## src/rtl/bp_pkg.sv

```systemverilog
// Purpose: shared constants, types and counter-update helper for the branch predictor table.
// Latency: n/a (package).
// Backpressure: n/a (package).
package bp_pkg;

    // Width of one saturating predictor counter
    localparam int CTR_W    = 2;

    // Default index width (16 counters)
    localparam int BP_IDX_W = 4;

    typedef logic [CTR_W-1:0] ctr_t;

    // Counter states; bit 1 is the predicted direction
    localparam ctr_t SNT = 2'b00;
    localparam ctr_t WNT = 2'b01;
    localparam ctr_t WT  = 2'b10;
    localparam ctr_t ST  = 2'b11;

    // Next counter value after a resolution, saturating at both ends
    function automatic ctr_t ctr_next(input ctr_t cur, input logic taken);
        ctr_t nxt;
        nxt = cur;
        if (taken) begin
            if (cur != ST) begin
                nxt = ctr_t'(cur + 1'b1);
            end
        end else begin
            if (cur != SNT) begin
                nxt = ctr_t'(cur - 1'b1);
            end
        end
        return nxt;
    endfunction

endpackage

```

## src/rtl/bp_pend_fifo.sv

```systemverilog
// Purpose: in-order FIFO of outstanding predictions ({idx, predicted direction}) with occupancy count.
// Latency: pop data is combinational from the head; push/pop/clear take effect at the next clock edge.
// Backpressure: none internally; the caller must not push when full or pop when empty.
module bp_pend_fifo
    import bp_pkg::*;
#(
    parameter int DEPTH = 4,
    parameter int W     = BP_IDX_W + 1,
    localparam int PTR_W = $clog2(DEPTH),
    localparam int CNT_W = PTR_W + 1
) (
    input  logic             clk,
    input  logic             rst,
    input  logic             clr,
    input  logic             push,
    input  logic [W-1:0]     push_dat,
    input  logic             pop,
    output logic [W-1:0]     pop_dat,
    output logic [CNT_W-1:0] count
);

    logic [W-1:0]     mem [DEPTH];
    logic [PTR_W-1:0] wr_ptr;
    logic [PTR_W-1:0] rd_ptr;

    // Head entry is always visible; only meaningful while count is non-zero
    assign pop_dat = mem[rd_ptr];

    // Pointer and occupancy tracking; DEPTH is a power of two so pointers wrap naturally
    always_ff @(posedge clk or posedge rst) begin
        if (rst) begin
            wr_ptr <= '0;
            rd_ptr <= '0;
            count  <= '0;
        end else if (clr) begin
            wr_ptr <= '0;
            rd_ptr <= '0;
            count  <= '0;
        end else begin
            if (push) begin
                wr_ptr <= wr_ptr + 1'b1;
            end
            if (pop) begin
                rd_ptr <= rd_ptr + 1'b1;
            end
            case ({push, pop})
                2'b10:   count <= count + 1'b1;
                2'b01:   count <= count - 1'b1;
                default: count <= count;
            endcase
        end
    end

    // Entry storage; contents are don't-care until written, so no reset is needed
    always_ff @(posedge clk) begin
        if (push && !clr) begin
            mem[wr_ptr] <= push_dat;
        end
    end

endmodule

```

## src/rtl/bp_table_ctrl.sv

```systemverilog
// Purpose: table of 2-bit saturating branch predictors with in-order resolution tracking.
// Latency: prediction one cycle after an accepted request; mispredict one cycle after a resolution.
// Backpressure: req_ready drops while DEPTH predictions are outstanding; a same-cycle resolution does not reopen it.
module bp_table_ctrl
    import bp_pkg::*;
#(
    parameter int ENTRIES = 16,
    parameter int IDX_W   = BP_IDX_W,
    parameter int DEPTH   = 4,
    localparam int CNT_W  = $clog2(DEPTH) + 1
) (
    input  logic             clk,
    input  logic             rst,
    input  logic             req_valid,
    input  logic [IDX_W-1:0] req_idx,
    output logic             req_ready,
    output logic             pred_valid,
    output logic             pred_taken,
    input  logic             res_valid,
    input  logic             res_taken,
    input  logic             flush,
    output logic             mispredict,
    output logic [CNT_W-1:0] pending
);

    ctr_t             ctr_q [ENTRIES];

    logic             accept;
    logic             pop;
    logic             req_pred;
    logic [IDX_W:0]   pop_dat;
    logic [IDX_W-1:0] pop_idx;
    logic             pop_pred;

    // Readiness looks only at the current count, so a full FIFO never falls through
    assign req_ready = (pending < CNT_W'(DEPTH));

    // Flush wins over both a new request and a resolution in the same cycle
    assign accept    = req_valid && req_ready && !flush;
    assign pop       = res_valid && (pending != '0) && !flush;

    // Prediction reads the counter before any same-cycle update lands
    assign req_pred  = ctr_q[req_idx][CTR_W-1];

    assign pop_idx   = pop_dat[IDX_W:1];
    assign pop_pred  = pop_dat[0];

    bp_pend_fifo #(
        .DEPTH (DEPTH),
        .W     (IDX_W + 1)
    ) u_pend_fifo (
        .clk      (clk),
        .rst      (rst),
        .clr      (flush),
        .push     (accept),
        .push_dat ({req_idx, req_pred}),
        .pop      (pop),
        .pop_dat  (pop_dat),
        .count    (pending)
    );

    // Train the counter of the oldest outstanding branch on each resolution
    always_ff @(posedge clk or posedge rst) begin
        if (rst) begin
            for (int i = 0; i < ENTRIES; i++) begin
                ctr_q[i] <= SNT;
            end
        end else if (pop) begin
            ctr_q[pop_idx] <= ctr_next(ctr_q[pop_idx], res_taken);
        end
    end

    // Registered prediction and mispredict strobes
    always_ff @(posedge clk or posedge rst) begin
        if (rst) begin
            pred_valid <= 1'b0;
            pred_taken <= 1'b0;
            mispredict <= 1'b0;
        end else begin
            pred_valid <= accept;
            if (accept) begin
                pred_taken <= req_pred;
            end
            mispredict <= pop && (pop_pred != res_taken);
        end
    end

endmodule

```

## config.mk

```make
export PLATFORM = asap7
export DESIGN_NAME = bp_table_ctrl
export DESIGN_NICKNAME = d
export VERILOG_FILES = /design/src/rtl/bp_pkg.sv /design/src/rtl/bp_pend_fifo.sv /design/src/rtl/bp_table_ctrl.sv
export SDC_FILE = /design/constraint.sdc
export NUM_CORES = 1
export LEC_CHECK = 0
export ABC_AREA = 1
export BUFFER_PORTS_ARGS = -buffer_cell BUFx2_ASAP7_75t_R
export CAP_MARGIN = 5
export CORE_ASPECT_RATIO = 1.1
export CORE_MARGIN = 1.2
export CORE_UTILIZATION = 40
export CORNER = TC
export DETAILED_ROUTE_END_ITERATION = 12
export PLACE_DENSITY = 0.68
export SYNTH_ARGS = -nofsm -noshare
export SYNTH_HDL_FRONTEND = slang
export SYNTH_SLANG_ARGS = --single-unit
```

## constraint.sdc

```tcl
# times in ps, capacitances in fF
create_clock -name clk -period 640 [get_ports clk]
set_input_delay 64 -clock clk [delete_from_list [all_inputs] [get_ports clk]]
set_output_delay 64 -clock clk [all_outputs]
set_load 2 [all_outputs]
```

Yosys cells after proc, flatten, opt, wreduce, memory -nomap -nowiden. Memory sizes are Yosys's and may differ from the RTL's. Cells that the tools add are included. Widths: inputs -> output; s select.

Register bits: 42. Output and inout port bits: 7. Memories kept: 1. RAM bits: 20. Input bits: 10.

Memory list: u_pend_fifo.mem (depth 4, width 5, read ports 1, clocked after Yosys merged registers in 0, wr ports 1, RTL line bp_pend_fifo.sv:22) `logic [W-1:0] mem [DEPTH];`.

Add/sub/neg operators: 6. Muxes and demuxes: 21. Equality and inequality tests: 4. Bitwise operators: 2. Reduce and logical (&&, ||, !) cells: 13. Magnitude comparators: 4.

Operators with widths (count): $bwmux 32 (1); $mux 2 (13); $bmux 2 s4 (2); $ge 5x5->1 const B (2); $not 4->5 (2); $demux 2 s4 (1); $logic_and 1x1->1 (7); $add 2x1->2 const B (3); $pmux 3 s2 (1); $reduce_bool 2->1 (3); $reduce_bool 3->1 (2); $lt 5x1->1 const B (1); $add 3x1->3 const B (1); $lt 3x3->1 const B (1); $mux 3 (1); $sub 3x1->3 const B (1); $eq 2x1->1 const B (1); $eq 2x2->1 const B (1); $mux 1 (2); $ne 2x2->1 const B (1); $sub 2x1->2 const B (1); $logic_not 1->1 (1); $ne 1x1->1 (1).

Longest topological paths before layout. Gate-level depths: netlist of the first run. An unclocked memory read counts as a cell.

Word-level depth: 10. Depth in mapped cells: 15. Gate-level depth less buffers: 13.

Modules after synthesis. A second synthesis of the first run with hierarchy kept.

Cells, all modules: 431. Area total of the unflattened synthesis: 57.620 um^2.

Modules (own cells, without submodules): bp_table_ctrl (instances 1, cells an instance 288, area each 36.756 um^2, sequential area each 13.268 um^2); bp_pend_fifo (instances 1, cells an instance 143, area each 20.864 um^2, sequential area each 8.486 um^2).

Worst setup path before layout of the first run. OpenSTA, ideal clock, no wires.

Path kind: reg-to-reg. Start point: reg u_pend_fifo.rd_ptr[0]. End point: reg ctr_q[15] (netlist bit). Stages on the path, launching flop included: 16. Setup slack: 269.0 ps. Data arrival time: 348.0 ps. Path buffers: 3. Required time: 617.1 ps. Cell sequence: DFFASRHQNx1 -> BUFx6f -> INVx5 -> BUFx12f -> AOI21x1 -> NAND2x2 -> NAND2x2 -> NAND2x1 -> AOI21x1 -> OAI21x1 -> NAND2x1 -> INVx1 -> NAND2x1 -> OAI21x1 -> BUFx6f -> AOI21x1.

Word-level cells in the longest chain between the ends: 10. Elaborated cells on any way between the ends: 19.

Ends and longest elaborated chain: start, declared (RTL line bp_pend_fifo.sv:24) `logic [PTR_W-1:0] rd_ptr;`; start signal, assigned (RTL line bp_pend_fifo.sv:44) `rd_ptr <= rd_ptr + 1'b1;`; $mem_v2 4x5 (*); $not 4->5 (not written as such) (*) (RTL line bp_table_ctrl.sv:69) `ctr_q[pop_idx] <= ctr_next(ctr_q[pop_idx], res_taken);`; $bmux 2 s4 (RTL line bp_table_ctrl.sv:69); $mux 2 (not written as such) (2 in a row) (RTL line bp_table_ctrl.sv:69); $sub 2x1->2 (tied with other cells) (RTL line bp_pkg.sv:30) `nxt = ctr_t'(cur - 1'b1);`; $mux 2, on equally long branches (RTL line bp_pkg.sv:29, bp_pkg.sv:25); $mux 2 (RTL line bp_pkg.sv:24) `if (taken) begin`; $mux 2 (RTL line bp_table_ctrl.sv:68) `end else if (pop) begin`; $bwmux 32 (*) (RTL line bp_table_ctrl.sv:69); end signal, assigned by index (RTL line bp_table_ctrl.sv:69); end, declared (RTL line bp_table_ctrl.sv:26) `ctr_t ctr_q [ENTRIES];`.

Every way passes the cells marked *; elsewhere a longest branch is shown, timed or not. The select of a mux whose other input is x is not followed. A chain may end at the register's enable or synchronous reset.

Worst setup path after layout of the first run.
Start point: reg u_pend_fifo.rd_ptr[1]. End point: reg ctr_q[9] (netlist bit).

Same word-level chain as after synthesis.

==> impl_results.md, run 1 <==
* Status: completed
* Core region area at 135 um2
* Hold Buf Count CTS at 0
* Rows at 45
* CP max FO at 16
* Most used DFF post-synth: DFFASRHQNx1
* TritonRoute pass-1 iters at 3
* TritonCTS clock tree: done
* Worst VDD drop at 5.53 mV
* Cell taking the most area after synthesis: DFFASRHQNx1
* DIE HEIGHT at 14.7 um
* DRC viols at 0
* Power Density at 10800 nW/um2
* CP endpoint kind: flip-flop
* Leakage power at 40.3 nW
* Crit Path Class: reg -> reg
* R2R setup slack at 139 ps
* Routed M3 length at 510 um
* Fin cells at 585
* Mapped Cells at 434
* Max-cap violation count at 0
* Main combinational cell family by area after synthesis: compound AO/OA/AOI/OAI gates
* Tcrit/Tclk final at 0.783
* H-tree Lvls at 3
* Gpl congestion at 0.535
* Largest net degree at the start of global routing at 43
* Clock skew at 3.82 ps
* CTS root buf: BUFx4
* Fin crit period at 501 ps
* CTS clk-pin slew, worst paths at 20 ps
* DR iter-0 viols at 49
* WP buf/inv at 2
* Post-Place Cells at 569
* Die area at 200 um2
* Total grt overflow at 0
* Vias in the first global route at 3348
* Number of top-level design ports at 17
* CTS sink count at 62
* Worst-Margin Slew at 179 ps
* Final worst slack at 139 ps
* Sequential area share after synthesis at 0.395
* Crit start category: flip-flop
* Synth top area share at 0.289
* CTS Buffer Depth at 2
* Share of cells above drive strength 1 at 0.158
* Mapped Avg Cell Area at 0.127 um2
* M4 Wirelength at 58 um
* Routed len/inst at 1.69 um
* Cts bufs inserted at 9
* Max_slew headroom at 0.441
* HP Class: in -> reg
* Max stage delay on crit path at 106 ps
* DIE WIDTH at 13.6 um
* Via count at 3559
* Tot GR Track Use at 0.0649
* IO Port Bufs at 16
* Via density at 6.08
* Sum Neg Setup Slack at 0 ps
* Cts repair resizes at 0
* Yosys warning count at 1
* Post-Route WL at 991 um
* Post-Place Setup Slack at 149 ps
* First-pass GRT wire length at 1630 um
* Worst hold margin at 30.9 ps
* Clk pwr share at 0.131
* Post-Syn Area at 55.1 um2
* RSZ-0062 raised after global routing: false
* Ys async rst share at 0.677
* Post-synthesis compound-gate area fraction at 0.292
* Top cells by area, synth: DFFASRHQNx1, AOI21x1, DFFHQNx1, NOR2x1, AO21x1
* Post-synthesis adder-cell area fraction at 0.00371
* Internal power at 344 uW
* Nets at 501
* Worst-skew pair later-pin latency at 63 ps
* M2 WL at 398 um
* DRT antenna net count at 0
* Synth-to-Final Area Change at 10.9%
* Crit path required time at 681 ps
* Post-synthesis simple-gate area fraction at 0.219
* Arr. time, crit path at 542 ps
* Post-synthesis xor/xnor area fraction at 0.00291
* # setup viols final at 0
* CP Cell Sequence: INVx3 > OAI21x1 > NOR2x1 > NOR2x1 > INVx2 > OAI21x1 > AOI21x1 > NOR2x1 > NAND3x1 > OAI21x1 > AOI21x1
* Yosys reg bits at 62
* Antenna diode count at 0
* Critical path's top delay family: compound AO/OA/AOI/OAI gates
* P_sw at 314 uW
* Setup bufs post-CTS at 0
* Cell variety after synth at 27
* Sw frac at 0.477
* Combinational group share of total power at 0.532
* Slew Limit Fails at 0
* Hpwl dp at 743 um
* Sequential Power Share at 0.337
* Fmax at 2000 MHz
* Worst-path cell with the longest stage delay: DFFASRHQNx1
* Fin. Hold Viols at 0
* Starting density of the core at 0.407
==> cell families (layout without fill, tap and decap cells) <==
family | after synthesis | count (layout)
compound gates | 149 | 149
fa+ha+maj | 1 | 1
xor+xnor | 1 | 1
simple gates | 134 | 134
buf+inv | 86 | 106
other cells | 1 | 42
flops | 62 | 62
==> cells in the final DEF, fill, tap and decap left out <==
master / instances
AND2x2: 21
AND3x1: 11
AO21x1: 39
AO22x1: 1
AOI21x1: 73
BUFx2: 20
BUFx3: 2
BUFx4: 9
BUFx8: 3
DFFASRHQNx1: 42
DFFHQNx1: 20
FAx1: 1
INVx1: 69
INVx2: 1
INVx3: 1
INVx5: 1
NAND2x1: 28
NAND2x2: 5
NAND3x1: 1
NOR2x1: 65
OA21x2: 13
OAI21x1: 22
OAI22x1: 1
OR2x2: 1
OR3x1: 2
TIEHIx1: 42
XOR2x2: 1
==> area by class of cell <==
| class | count | area, um2 |
|---|---|---|
| inverters | 72 | 3.25 |
| repair buffers | 18 | 1.34 |
| multi-input cells | 285 | 28.5 |
| clock buffers | 16 | 1.74 |
| flip-flops and latches | 62 | 21.8 |
| fillers | 691 | 74.1 |
| tie cells | 42 | 1.84 |
| well taps | 90 | 2.62 |
==> per-layer routing <==
metal,track usage,share of wire,vias up
M1,-,-,1451
M2,0.143,0.40,1959
M3,0.133,0.51,121
M4,0.0249,0.059,28
M5,0.0158,0.023,0
M6,0,0,0
M7,0,0,-
==> power groups by stage <==
stage                     Clock [mW]  Sequential (mW)  Combinational, mW
after global routing          0.0907            0.225              0.369
after detailed placement           0            0.225              0.350
after global placement             0            0.225              0.345
final                         0.0860            0.222              0.350
after CTS                     0.0867            0.222              0.351
after floorplan                    0            0.217              0.336
==> Yosys cell counts (all sizes together), types with 2 or more instances <==
library cell / n
INV: 72
AND3: 11
NOR2: 65
BUF: 14
NAND2: 33
DFFHQN: 20
OA21: 13
OAI21: 22
DFFASRHQN: 42
AND2: 21
OR3: 2
AO21: 39
AOI21: 73
==> through the flow <==
step / instance area, um2 / total power [mW] / util
floorplan: 56.9 / 0.553 / -
global placement: 59.4 / 0.570 / 0.439
detailed placement: 59.4 / 0.575 / 0.439
CTS: 61.1 / 0.660 / 0.452
global route: 61.1 / 0.685 / 0.452
finish: 61.1 / 0.658 / 0.452
==> flip-flops by register name (all words and copies together) (netlist names) <==
signal              flops
ctr_q                  32
u_pend_fifo.mem        20
u_pend_fifo.count       3
u_pend_fifo.rd_ptr      2
u_pend_fifo.wr_ptr      2
mispredict              1
pred_taken              1
pred_valid              1
==> path summary, 6_finish.rpt <==
kind	startpoint	end	depth (start not counted)
setup / recovery	u_pend_fifo.rd_ptr[1]$_DFFE_PP0P_	ctr_q[9]$_DFFE_PP0P_	11
hold / removal	res_taken	mispredict$_DFF_PP0_	2
setup reg to reg	u_pend_fifo.rd_ptr[1]$_DFFE_PP0P_	ctr_q[9]$_DFFE_PP0P_	11
hold reg to reg	u_pend_fifo.mem[0][0]$_DFFE_PP_	u_pend_fifo.mem[0][0]$_DFFE_PP_	2
max in group asynchronous	rst	ctr_q[29]$_DFFE_PP0P_	3
min in group asynchronous	rst	ctr_q[22]$_DFFE_PP0P_	3
==> worst register-to-register path: stages, from the launching register on <==
cell and delay [ps]:
DFFASRHQNx1 106, INVx3 36, OAI21x1 19, NOR2x1 14, NOR2x1 53, INVx2 66
OAI21x1 25, AOI21x1 16, NOR2x1 20, NAND3x1 27, OAI21x1 69, AOI21x1 30
(Power assumes the default switching activity.)
==> run 2, diff against run 1 <==
clock period = 530 ps   (was 640 ps; I/O delays follow)
==> run 2 against run 1 <==
Effect of this change: non-clock buffer count grew 1; sequential share of layout area is essentially flat; worst setup slack lost 58 ps; combinational power grew 21%; design area is essentially flat; die area is the same; maximum frequency grew 12%; via count shrank 0.34%; critical endpoint is now ctr_q[23]$_DFFE_PP0P_.
==> impl_results.md, run 2 (synthesis results as in run 1) <==
* Status: completed (unchanged)
* CTS sink count at 62 (unchanged)
* M2 WL at 380 um (was 398 um)
* Crit Path Class: reg -> reg (unchanged)
* Hpwl dp at 750 um (was 743 um)
* DRT antenna net count at 0 (unchanged)
* Nets at 502 (was 501)
* M4 Wirelength at 45 um (was 58 um)
* CTS Buffer Depth at 2 (unchanged)
* Number of top-level design ports at 17 (unchanged)
* Starting density of the core at 0.407 (unchanged)
* # setup viols final at 0 (unchanged)
* Placed Instance Area at 59.4 um2 (about the same)
* Hold Buf Count CTS at 0 (unchanged)
* Largest net degree at the start of global routing at 33 (was 43)
* IO Port Bufs at 16 (unchanged)
* CP endpoint kind: flip-flop (unchanged)
* Worst-Margin Slew at 169 ps (was 179 ps)
* Final worst slack at 80.7 ps (was 139 ps)
* Setup bufs post-CTS at 0 (unchanged)
* Arr. time, crit path at 503 ps (was 542 ps)
* DR iter-0 viols at 56 (was 49)
* First-pass GRT wire length at 1630 um (about the same)
* Post-Place Setup Slack at 83.9 ps (was 149 ps)
* Cts repair resizes at 0 (unchanged)
* Clock skew at 4.45 ps (was 3.82 ps)
* Routed len/inst at 1.64 um (was 1.69 um)
* Crit path required time at 584 ps (was 681 ps)
* Tcrit/Tclk final at 0.848 (was 0.783)
* Die area at 200 um2 (unchanged)
* Core region area at 135 um2 (unchanged)
* Sum Neg Setup Slack at 0 ps (unchanged)
* Slew Limit Fails at 0 (unchanged)
* Max_slew headroom at 0.473 (was 0.441)
* HP Class: in -> async (was in -> reg)
* Via count at 3547 (was 3559)
* CP max FO at 16 (unchanged)
* Most flop-heavy register: ctr_q (unchanged)
* Cts bufs inserted at 9 (unchanged)
* Power Density at 12900 nW/um2 (was 10800 nW/um2)
* DIE HEIGHT at 14.7 um (unchanged)
* Antenna diode count at 0 (unchanged)
* TritonCTS clock tree: done (unchanged)
* Max-cap violation count at 0 (unchanged)
* Share of cells above drive strength 1 at 0.159 (was 0.158)
* CTS root buf: BUFx4 (unchanged)
* Crit start category: flip-flop (unchanged)
* CTS clk-pin slew, worst paths at 20 ps (about the same)
* R2R setup slack at 81 ps (was 139 ps)
* RSZ-0062 raised after global routing: false (unchanged)
* TritonRoute pass-1 iters at 3 (unchanged)
* Commonest non-fill, non-tap cell in the layout: AOI21x1 (unchanged)
* Post-Route WL at 959 um (was 991 um)
* Gpl congestion at 0.558 (was 0.535)
* # fillers at 710 (was 691)
* Synth-to-Final Area Change at 11.0% (was 10.9%)
* H-tree Lvls at 3 (unchanged)
* DIE WIDTH at 13.6 um (unchanged)
* Worst-skew pair later-pin latency at 62 ps (was 63 ps)
* Rows at 45 (unchanged)
* Fmax at 2230 MHz (was 2000 MHz)
* Leakage power at 40.3 nW (about the same)
* Total grt overflow at 0 (unchanged)
* Footprint of the multi-input gates at 28.5 um2 (unchanged)
* Final Util at 0.452 (about the same)
* Most frequent cells in the layout: AOI21x1, INVx1, NOR2x1, DFFASRHQNx1, TIEHIx1 (unchanged)
* Worst VDD drop at 6.68 mV (was 5.53 mV)
* Reg area at 21.8 um2 (unchanged)
* Vias in the first global route at 3416 (was 3348)
* DRC viols at 0 (unchanged)
* Layout Cell Area excl Fill at 61.1 um2 (about the same)
* Fin crit period at 449 ps (was 501 ps)
* Cells on worst reg2reg path at 12 (was 11)
* Max FFs per register at 32 (unchanged)
* Fin. Hold Viols at 0 (unchanged)
* Overall Power at 787 uW (was 658 uW)
* Routed M3 length at 512 um (was 510 um)
* Tot GR Track Use at 0.0643 (was 0.0649)
* Largest registers: ctr_q x32, u_pend_fifo.mem x20, u_pend_fifo.count x3 (unchanged)
* Via density at 6.05 (was 6.08)
-- run 2: changes by cell type in the layout (fill, tap and decap cells not counted), sizes merged --
cell and change:
INV +1
-- run 2: final timing paths --
check                                             startpoint                               end
min                                                      rst  u_pend_fifo.count[1]$_DFFE_PP0P_
max in group asynchronous                                rst             ctr_q[31]$_DFFE_PP0P_
max reg2reg                u_pend_fifo.rd_ptr[0]$_DFFE_PP0P_             ctr_q[23]$_DFFE_PP0P_
min reg2reg                  u_pend_fifo.mem[0][0]$_DFFE_PP_   u_pend_fifo.mem[0][0]$_DFFE_PP_
min in group clk                                   res_taken              mispredict$_DFF_PP0_
max                        u_pend_fifo.rd_ptr[0]$_DFFE_PP0P_             ctr_q[23]$_DFFE_PP0P_
-- run 2: power breakdown --
part	leakage [nW]	internal, mW	switching [mW]	total (mW)
Clock	1.97	0.0525	0.0459	0.0984
Sequential	11.3	0.220	0.0460	0.266
Combinational	27.0	0.141	0.282	0.423
Total	40.3	0.413	0.374	0.787
-- run 2: layer usage --
metal / vias to the layer above / share of wire / GRT usage
M1: 1453 / - / -
M2: 1968 / 0.40 / 0.140
M3: 101 / 0.53 / 0.135
M4: 25 / 0.047 / 0.0206
M5: 0 / 0.021 / 0.0160
M6: 0 / 0 / 0
M7: - / 0 / 0
-- run 2: final cells by class --
| cell class | count | share of cell area |
|---|---|---|
| Tie cell | 42 | 0.0301 |
| Sequential cell | 62 | 0.356 |
| Inverter | 72 | 0.0532 |
| Multi-Input combinational cell | 285 | 0.467 |
| Clock inverter | 1 | 0.00119 |
| Tap cell | 90 | 0.0429 |
| Timing Repair Buffer | 19 | 0.0234 |
| Clock buffer | 15 | 0.0262 |
-- run 2: worst max-delay path, stage by stage (launching register included) --
cell and delay (ps):
DFFASRHQNx1 73, BUFx3 45, NOR2x1 20, OAI21x1 56, NAND2x2 44, NAND2x1 26, AOI21x1 15, OAI21x1 16
NAND2x1 14, INVx1 12, NAND2x1 10, OAI21x1 78, AOI21x1 23
-- run 2: per-stage QoR --
stage	cells	hold slack, ps
floorplan	475	61.2
global placement	570	68.4
detailed placement	570	67.9
CTS	586	7.62
global route	586	6.50
finish	586	7.86
==> run 3, diff against run 2 <==
ABC_AREA = 0   (was 1)
PLACE_DENSITY = 0.7   (was 0.68)
clock period = 380 ps   (was 530 ps; I/O delays follow)
==> run 3 against run 2 <==
Effect of this change: the run now ends with negative setup slack unresolved; via count increased by 20%; total power increased by 41%; clock power increased by 48%; design area increased by 12%; critical path depth decreased by 3; sequential power increased by 39%; combinational power increased by 39%; synthesized area increased by 8.1%; die area increased by 6.7%; maximum frequency increased by 13%; highest routed layer unchanged.
==> impl_results.md, run 3 <==
* Cell variety after synth at 36 (was 27)
* Vias in the first global route at 3846 (was 3416)
* Via count at 4253 (was 3547)
* Core region area at 144 um2 (was 135 um2)
* Sequential Power Share at 0.335 (was 0.337)
* Most used DFF post-synth: DFFASRHQNx1 (unchanged)
* Number of top-level design ports at 17 (unchanged)
* Max-cap violation count at 0 (unchanged)
* Slew Limit Fails at 0 (unchanged)
* WP buf/inv at 2 (unchanged)
* Top cells by area, synth: DFFASRHQNx1, DFFHQNx1, AO211x2, OA211x2, NAND2x1 (was DFFASRHQNx1, AOI21x1, DFFHQNx1, NOR2x1, AO21x1)
* Worst-path cell with the longest stage delay: DFFASRHQNx1 (was OAI21x1)
* Rows at 46 (was 45)
* Max_slew headroom at 0.577 (was 0.473)
* First-pass GRT wire length at 1880 um (was 1630 um)
* Max stage delay on crit path at 71 ps (was 78 ps)
* Power Density at 16200 nW/um2 (was 12900 nW/um2)
* CTS clk-pin slew, worst paths at 23 ps (was 20 ps)
* Post-synthesis xor/xnor area fraction at 0.00539 (was 0.00291)
* CP endpoint kind: flip-flop (unchanged)
* DRT antenna net count at 0 (unchanged)
* Post-synthesis adder-cell area fraction at 0.00343 (was 0.00371)
* DIE WIDTH at 14.0 um (was 13.6 um)
* M4 Wirelength at 104 um (was 45 um)
* Post-synthesis compound-gate area fraction at 0.327 (was 0.292)
* Share of cells above drive strength 1 at 0.411 (was 0.159)
* Tcrit/Tclk final at 1.05 (was 0.848)
* CTS root buf: BUFx4 (unchanged)
* Fin crit period at 398 ps (was 449 ps)
* TritonCTS clock tree: done (unchanged)
* Post-synthesis simple-gate area fraction at 0.213 (was 0.219)
* Internal power at 667 uW (was 413 uW)
* Synth top area share at 0.267 (was 0.289)
* Worst-Margin Slew at 135 ps (was 169 ps)
* Sw frac at 0.398 (was 0.475)
* Post-Route WL at 1210 um (was 959 um)
* Starting density of the core at 0.415 (was 0.407)
* DRC viols at 0 (unchanged)
* Cell taking the most area after synthesis: DFFASRHQNx1 (unchanged)
* Failing checks: negative setup slack
* Crit path required time at 425 ps (was 584 ps)
* Worst hold margin at 4.24 ps (was 7.86 ps)
* R2R setup slack at -18 ps (was 81 ps)
* Nets at 524 (was 502)
* Crit start category: flip-flop (unchanged)
* CP max FO at 8 (was 16)
* Clock skew at 4.38 ps (was 4.45 ps)
* Cts bufs inserted at 9 (unchanged)
* Worst VDD drop at 4.46 mV (was 6.68 mV)
* DIE HEIGHT at 15.2 um (was 14.7 um)
* Combinational group share of total power at 0.533 (was 0.538)
* Main combinational cell family by area after synthesis: compound AO/OA/AOI/OAI gates (unchanged)
* H-tree Lvls at 3 (unchanged)
* Fin. Hold Viols at 0 (unchanged)
* Clk pwr share at 0.132 (was 0.125)
* Synth-to-Final Area Change at 14.6% (was 11.0%)
* TritonRoute pass-1 iters at 4 (was 3)
* P_sw at 440 uW (was 374 uW)
* Yosys warning count at 1 (unchanged)
* Routed M3 length at 621 um (was 512 um)
* Max FFs per register at 32 (unchanged)
* Arr. time, crit path at 442 ps (was 503 ps)
* Post-Place Cells at 580 (was 570)
* Gpl congestion at 0.612 (was 0.558)
* Reg area at 21.8 um2 (unchanged)
* Commonest non-fill, non-tap cell in the layout: INVx1 (was AOI21x1)
* Most common cell in the synthesized netlist: INVx1 (was AOI21x1)
* Fmax at 2510 MHz (was 2230 MHz)
* Status: complete, but fails checks (was completed)
* Die area at 213 um2 (was 200 um2)
* CTS Buffer Depth at 2 (unchanged)
* HP Class: in -> reg (was in -> async)
* CTS sink count at 62 (unchanged)
* CP Cell Sequence: BUFx6f > BUFx3 > OA211x2 > OA21x2 > AO221x1 > AO33x2 > AOI211x1 > OA211x2 > AO21x2 (was BUFx3 > NOR2x1 > OAI21x1 > NAND2x2 > NAND2x1 > AOI21x1 > OAI21x1 > NAND2x1 > INVx1 > NAND2x1 > OAI21x1 > AOI21x1)
* Reg-to-reg endpoint: ctr_q[5]$_DFFE_PP0P_ (was ctr_q[23]$_DFFE_PP0P_)
* Most frequent cells in the layout: INVx1, DFFASRHQNx1, TIEHIx1, NAND2x1 (was AOI21x1, INVx1, NOR2x1, DFFASRHQNx1, TIEHIx1)
* Antenna diode count at 0 (unchanged)
* Footprint of the multi-input gates at 33.2 um2 (was 28.5 um2)
* # fillers at 735 (was 710)
* Crit Path Class: reg -> reg (unchanged)
* Hpwl dp at 864 um (was 750 um)
* Worst-skew pair later-pin latency at 62 ps (about the same)
* IO Port Bufs at 16 (unchanged)
* Post-Syn Area at 59.5 um2 (was 55.1 um2)
* M2 WL at 453 um (was 380 um)
* # setup viols final at 32 (was 0)
* CP startpoint: u_pend_fifo.rd_ptr[0]$_DFFE_PP0P_ (unchanged)
* Routed len/inst at 1.99 um (was 1.64 um)
* Most used cell, CP: OA211x2
* Cells on worst reg2reg path at 9 (was 12)
* Fin cells at 610 (was 586)
* Setup crit end: ctr_q[5]$_DFFE_PP0P_ (was ctr_q[23]$_DFFE_PP0P_)
* Mapped Cells at 427 (was 434)
* Ys async rst share at 0.677 (unchanged)
* RSZ-0062 raised after global routing: true (was false)
* Most flop-heavy register: ctr_q (unchanged)
* Mapped Avg Cell Area at 0.139 um2 (was 0.127 um2)
* Reg-to-Reg Start: u_pend_fifo.rd_ptr[0]$_DFFE_PP0P_ (unchanged)
* Final worst slack at -17.8 ps (was 80.7 ps)
* Total grt overflow at 0 (unchanged)
* Commonest cells post-synth: INVx1, DFFASRHQNx1, NAND2x1 (was AOI21x1, INVx1, NOR2x1)
* Tot GR Track Use at 0.0692 (was 0.0643)
* Sequential area share after synthesis at 0.365 (was 0.395)
* Largest net degree at the start of global routing at 43 (was 33)
* Critical path's top delay family: compound AO/OA/AOI/OAI gates (unchanged)
* DR iter-0 viols at 156 (was 56)
* Largest registers: ctr_q x32, u_pend_fifo.mem x20, u_pend_fifo.count x3 (unchanged)
* Leakage power at 51.9 nW (was 40.3 nW)
* Number of cells on the critical path at 9 (was 12)
* Via density at 6.97 (was 6.05)
* Yosys reg bits at 62 (unchanged)
==> run 3: area by class of cell <==
| type | count | share of cell area |
|---|---|---|
| Clock buffer | 12 | 0.0205 |
| Inverter | 49 | 0.0321 |
| Tie cell | 42 | 0.0269 |
| Clock inverter | 4 | 0.00492 |
| Timing Repair Buffer | 52 | 0.0707 |
| Sequential cell | 62 | 0.319 |
| Multi-Input combinational cell | 297 | 0.487 |
| Tap cell | 92 | 0.0393 |
==> run 3: cell families after synthesis <==
family / after synthesis
AOI/OAI and AO/OA: 148
xor gates and xnor gates: 2
adders and majority gates: 1
buffers and inverters: 71
DFF: 62
other: 1
and+or+nand+nor: 142
==> run 3: worst reg2reg max path, stage by stage, from the launching register on <==
cell and delay (ps):
DFFASRHQNx1 71, BUFx6f 30, BUFx3 30, OA211x2 44
OA21x2 31, AO221x1 30, AO33x2 42, AOI211x1 26
OA211x2 49, AO21x2 28
==> run 3: repair_timing <==
item,4_1_cts,5_1_grt
resized for setup,1,4
hold buffers,1,0
hold endpoints to repair,1,0
setup buffers,3,5
endpoints found under the setup margin,32,32
cloned,2,3
pin swaps,3,8
==> run 3: per-layer routing <==
layer,vias to the layer above,GRT usage,share of wire
M1,1618,-,-
M2,2358,0.157,0.37
M3,240,0.143,0.51
M4,37,0.0162,0.086
M5,0,0.0197,0.026
M6,0,0,0
M7,-,0,0
==> run 3: power groups by stage <==
stage               sequential, mW  combinational (mW)  clock, mW
finish                       0.371               0.589      0.146
global route                 0.374               0.614      0.153
CTS                          0.368               0.575      0.147
floorplan                    0.358               0.533          0
global placement             0.375               0.540          0
detailed placement           0.374               0.548          0
==> run 3: through the flow <==
| step | util | instance area, um2 | total power, mW | TNS [ps] | worst slack [ps] |
|---|---|---|---|---|---|
| global placement | 0.452 | 64.9 | 0.915 | -82.5 | -7.90 |
| finish | 0.475 | 68.2 | 1.11 | -446 | -17.8 |
| global route | 0.475 | 68.2 | 1.14 | -626 | -21.9 |
| floorplan | - | 61.4 | 0.892 | -76.5 | -4.46 |
| CTS | 0.469 | 67.3 | 1.09 | -93.1 | -5.15 |
| detailed placement | 0.452 | 64.9 | 0.922 | -166 | -10.5 |
==> run 3: worst min-delay path by stage <==
stage / slack [ps] / depth (start not counted) / to / startpoint
after global routing: 0.2 / 3 / u_pend_fifo.wr_ptr[1]$_DFFE_PP0P_ / flush
after CTS: 2 / 3 / u_pend_fifo.wr_ptr[1]$_DFFE_PP0P_ / flush
after floorplan: 35 / 1 / u_pend_fifo.wr_ptr[1]$_DFFE_PP0P_ / flush
after global placement: 57 / 2 / u_pend_fifo.wr_ptr[1]$_DFFE_PP0P_ / flush
final: 4 / 3 / u_pend_fifo.wr_ptr[1]$_DFFE_PP0P_ / flush
after detailed placement: 58 / 2 / u_pend_fifo.wr_ptr[1]$_DFFE_PP0P_ / flush
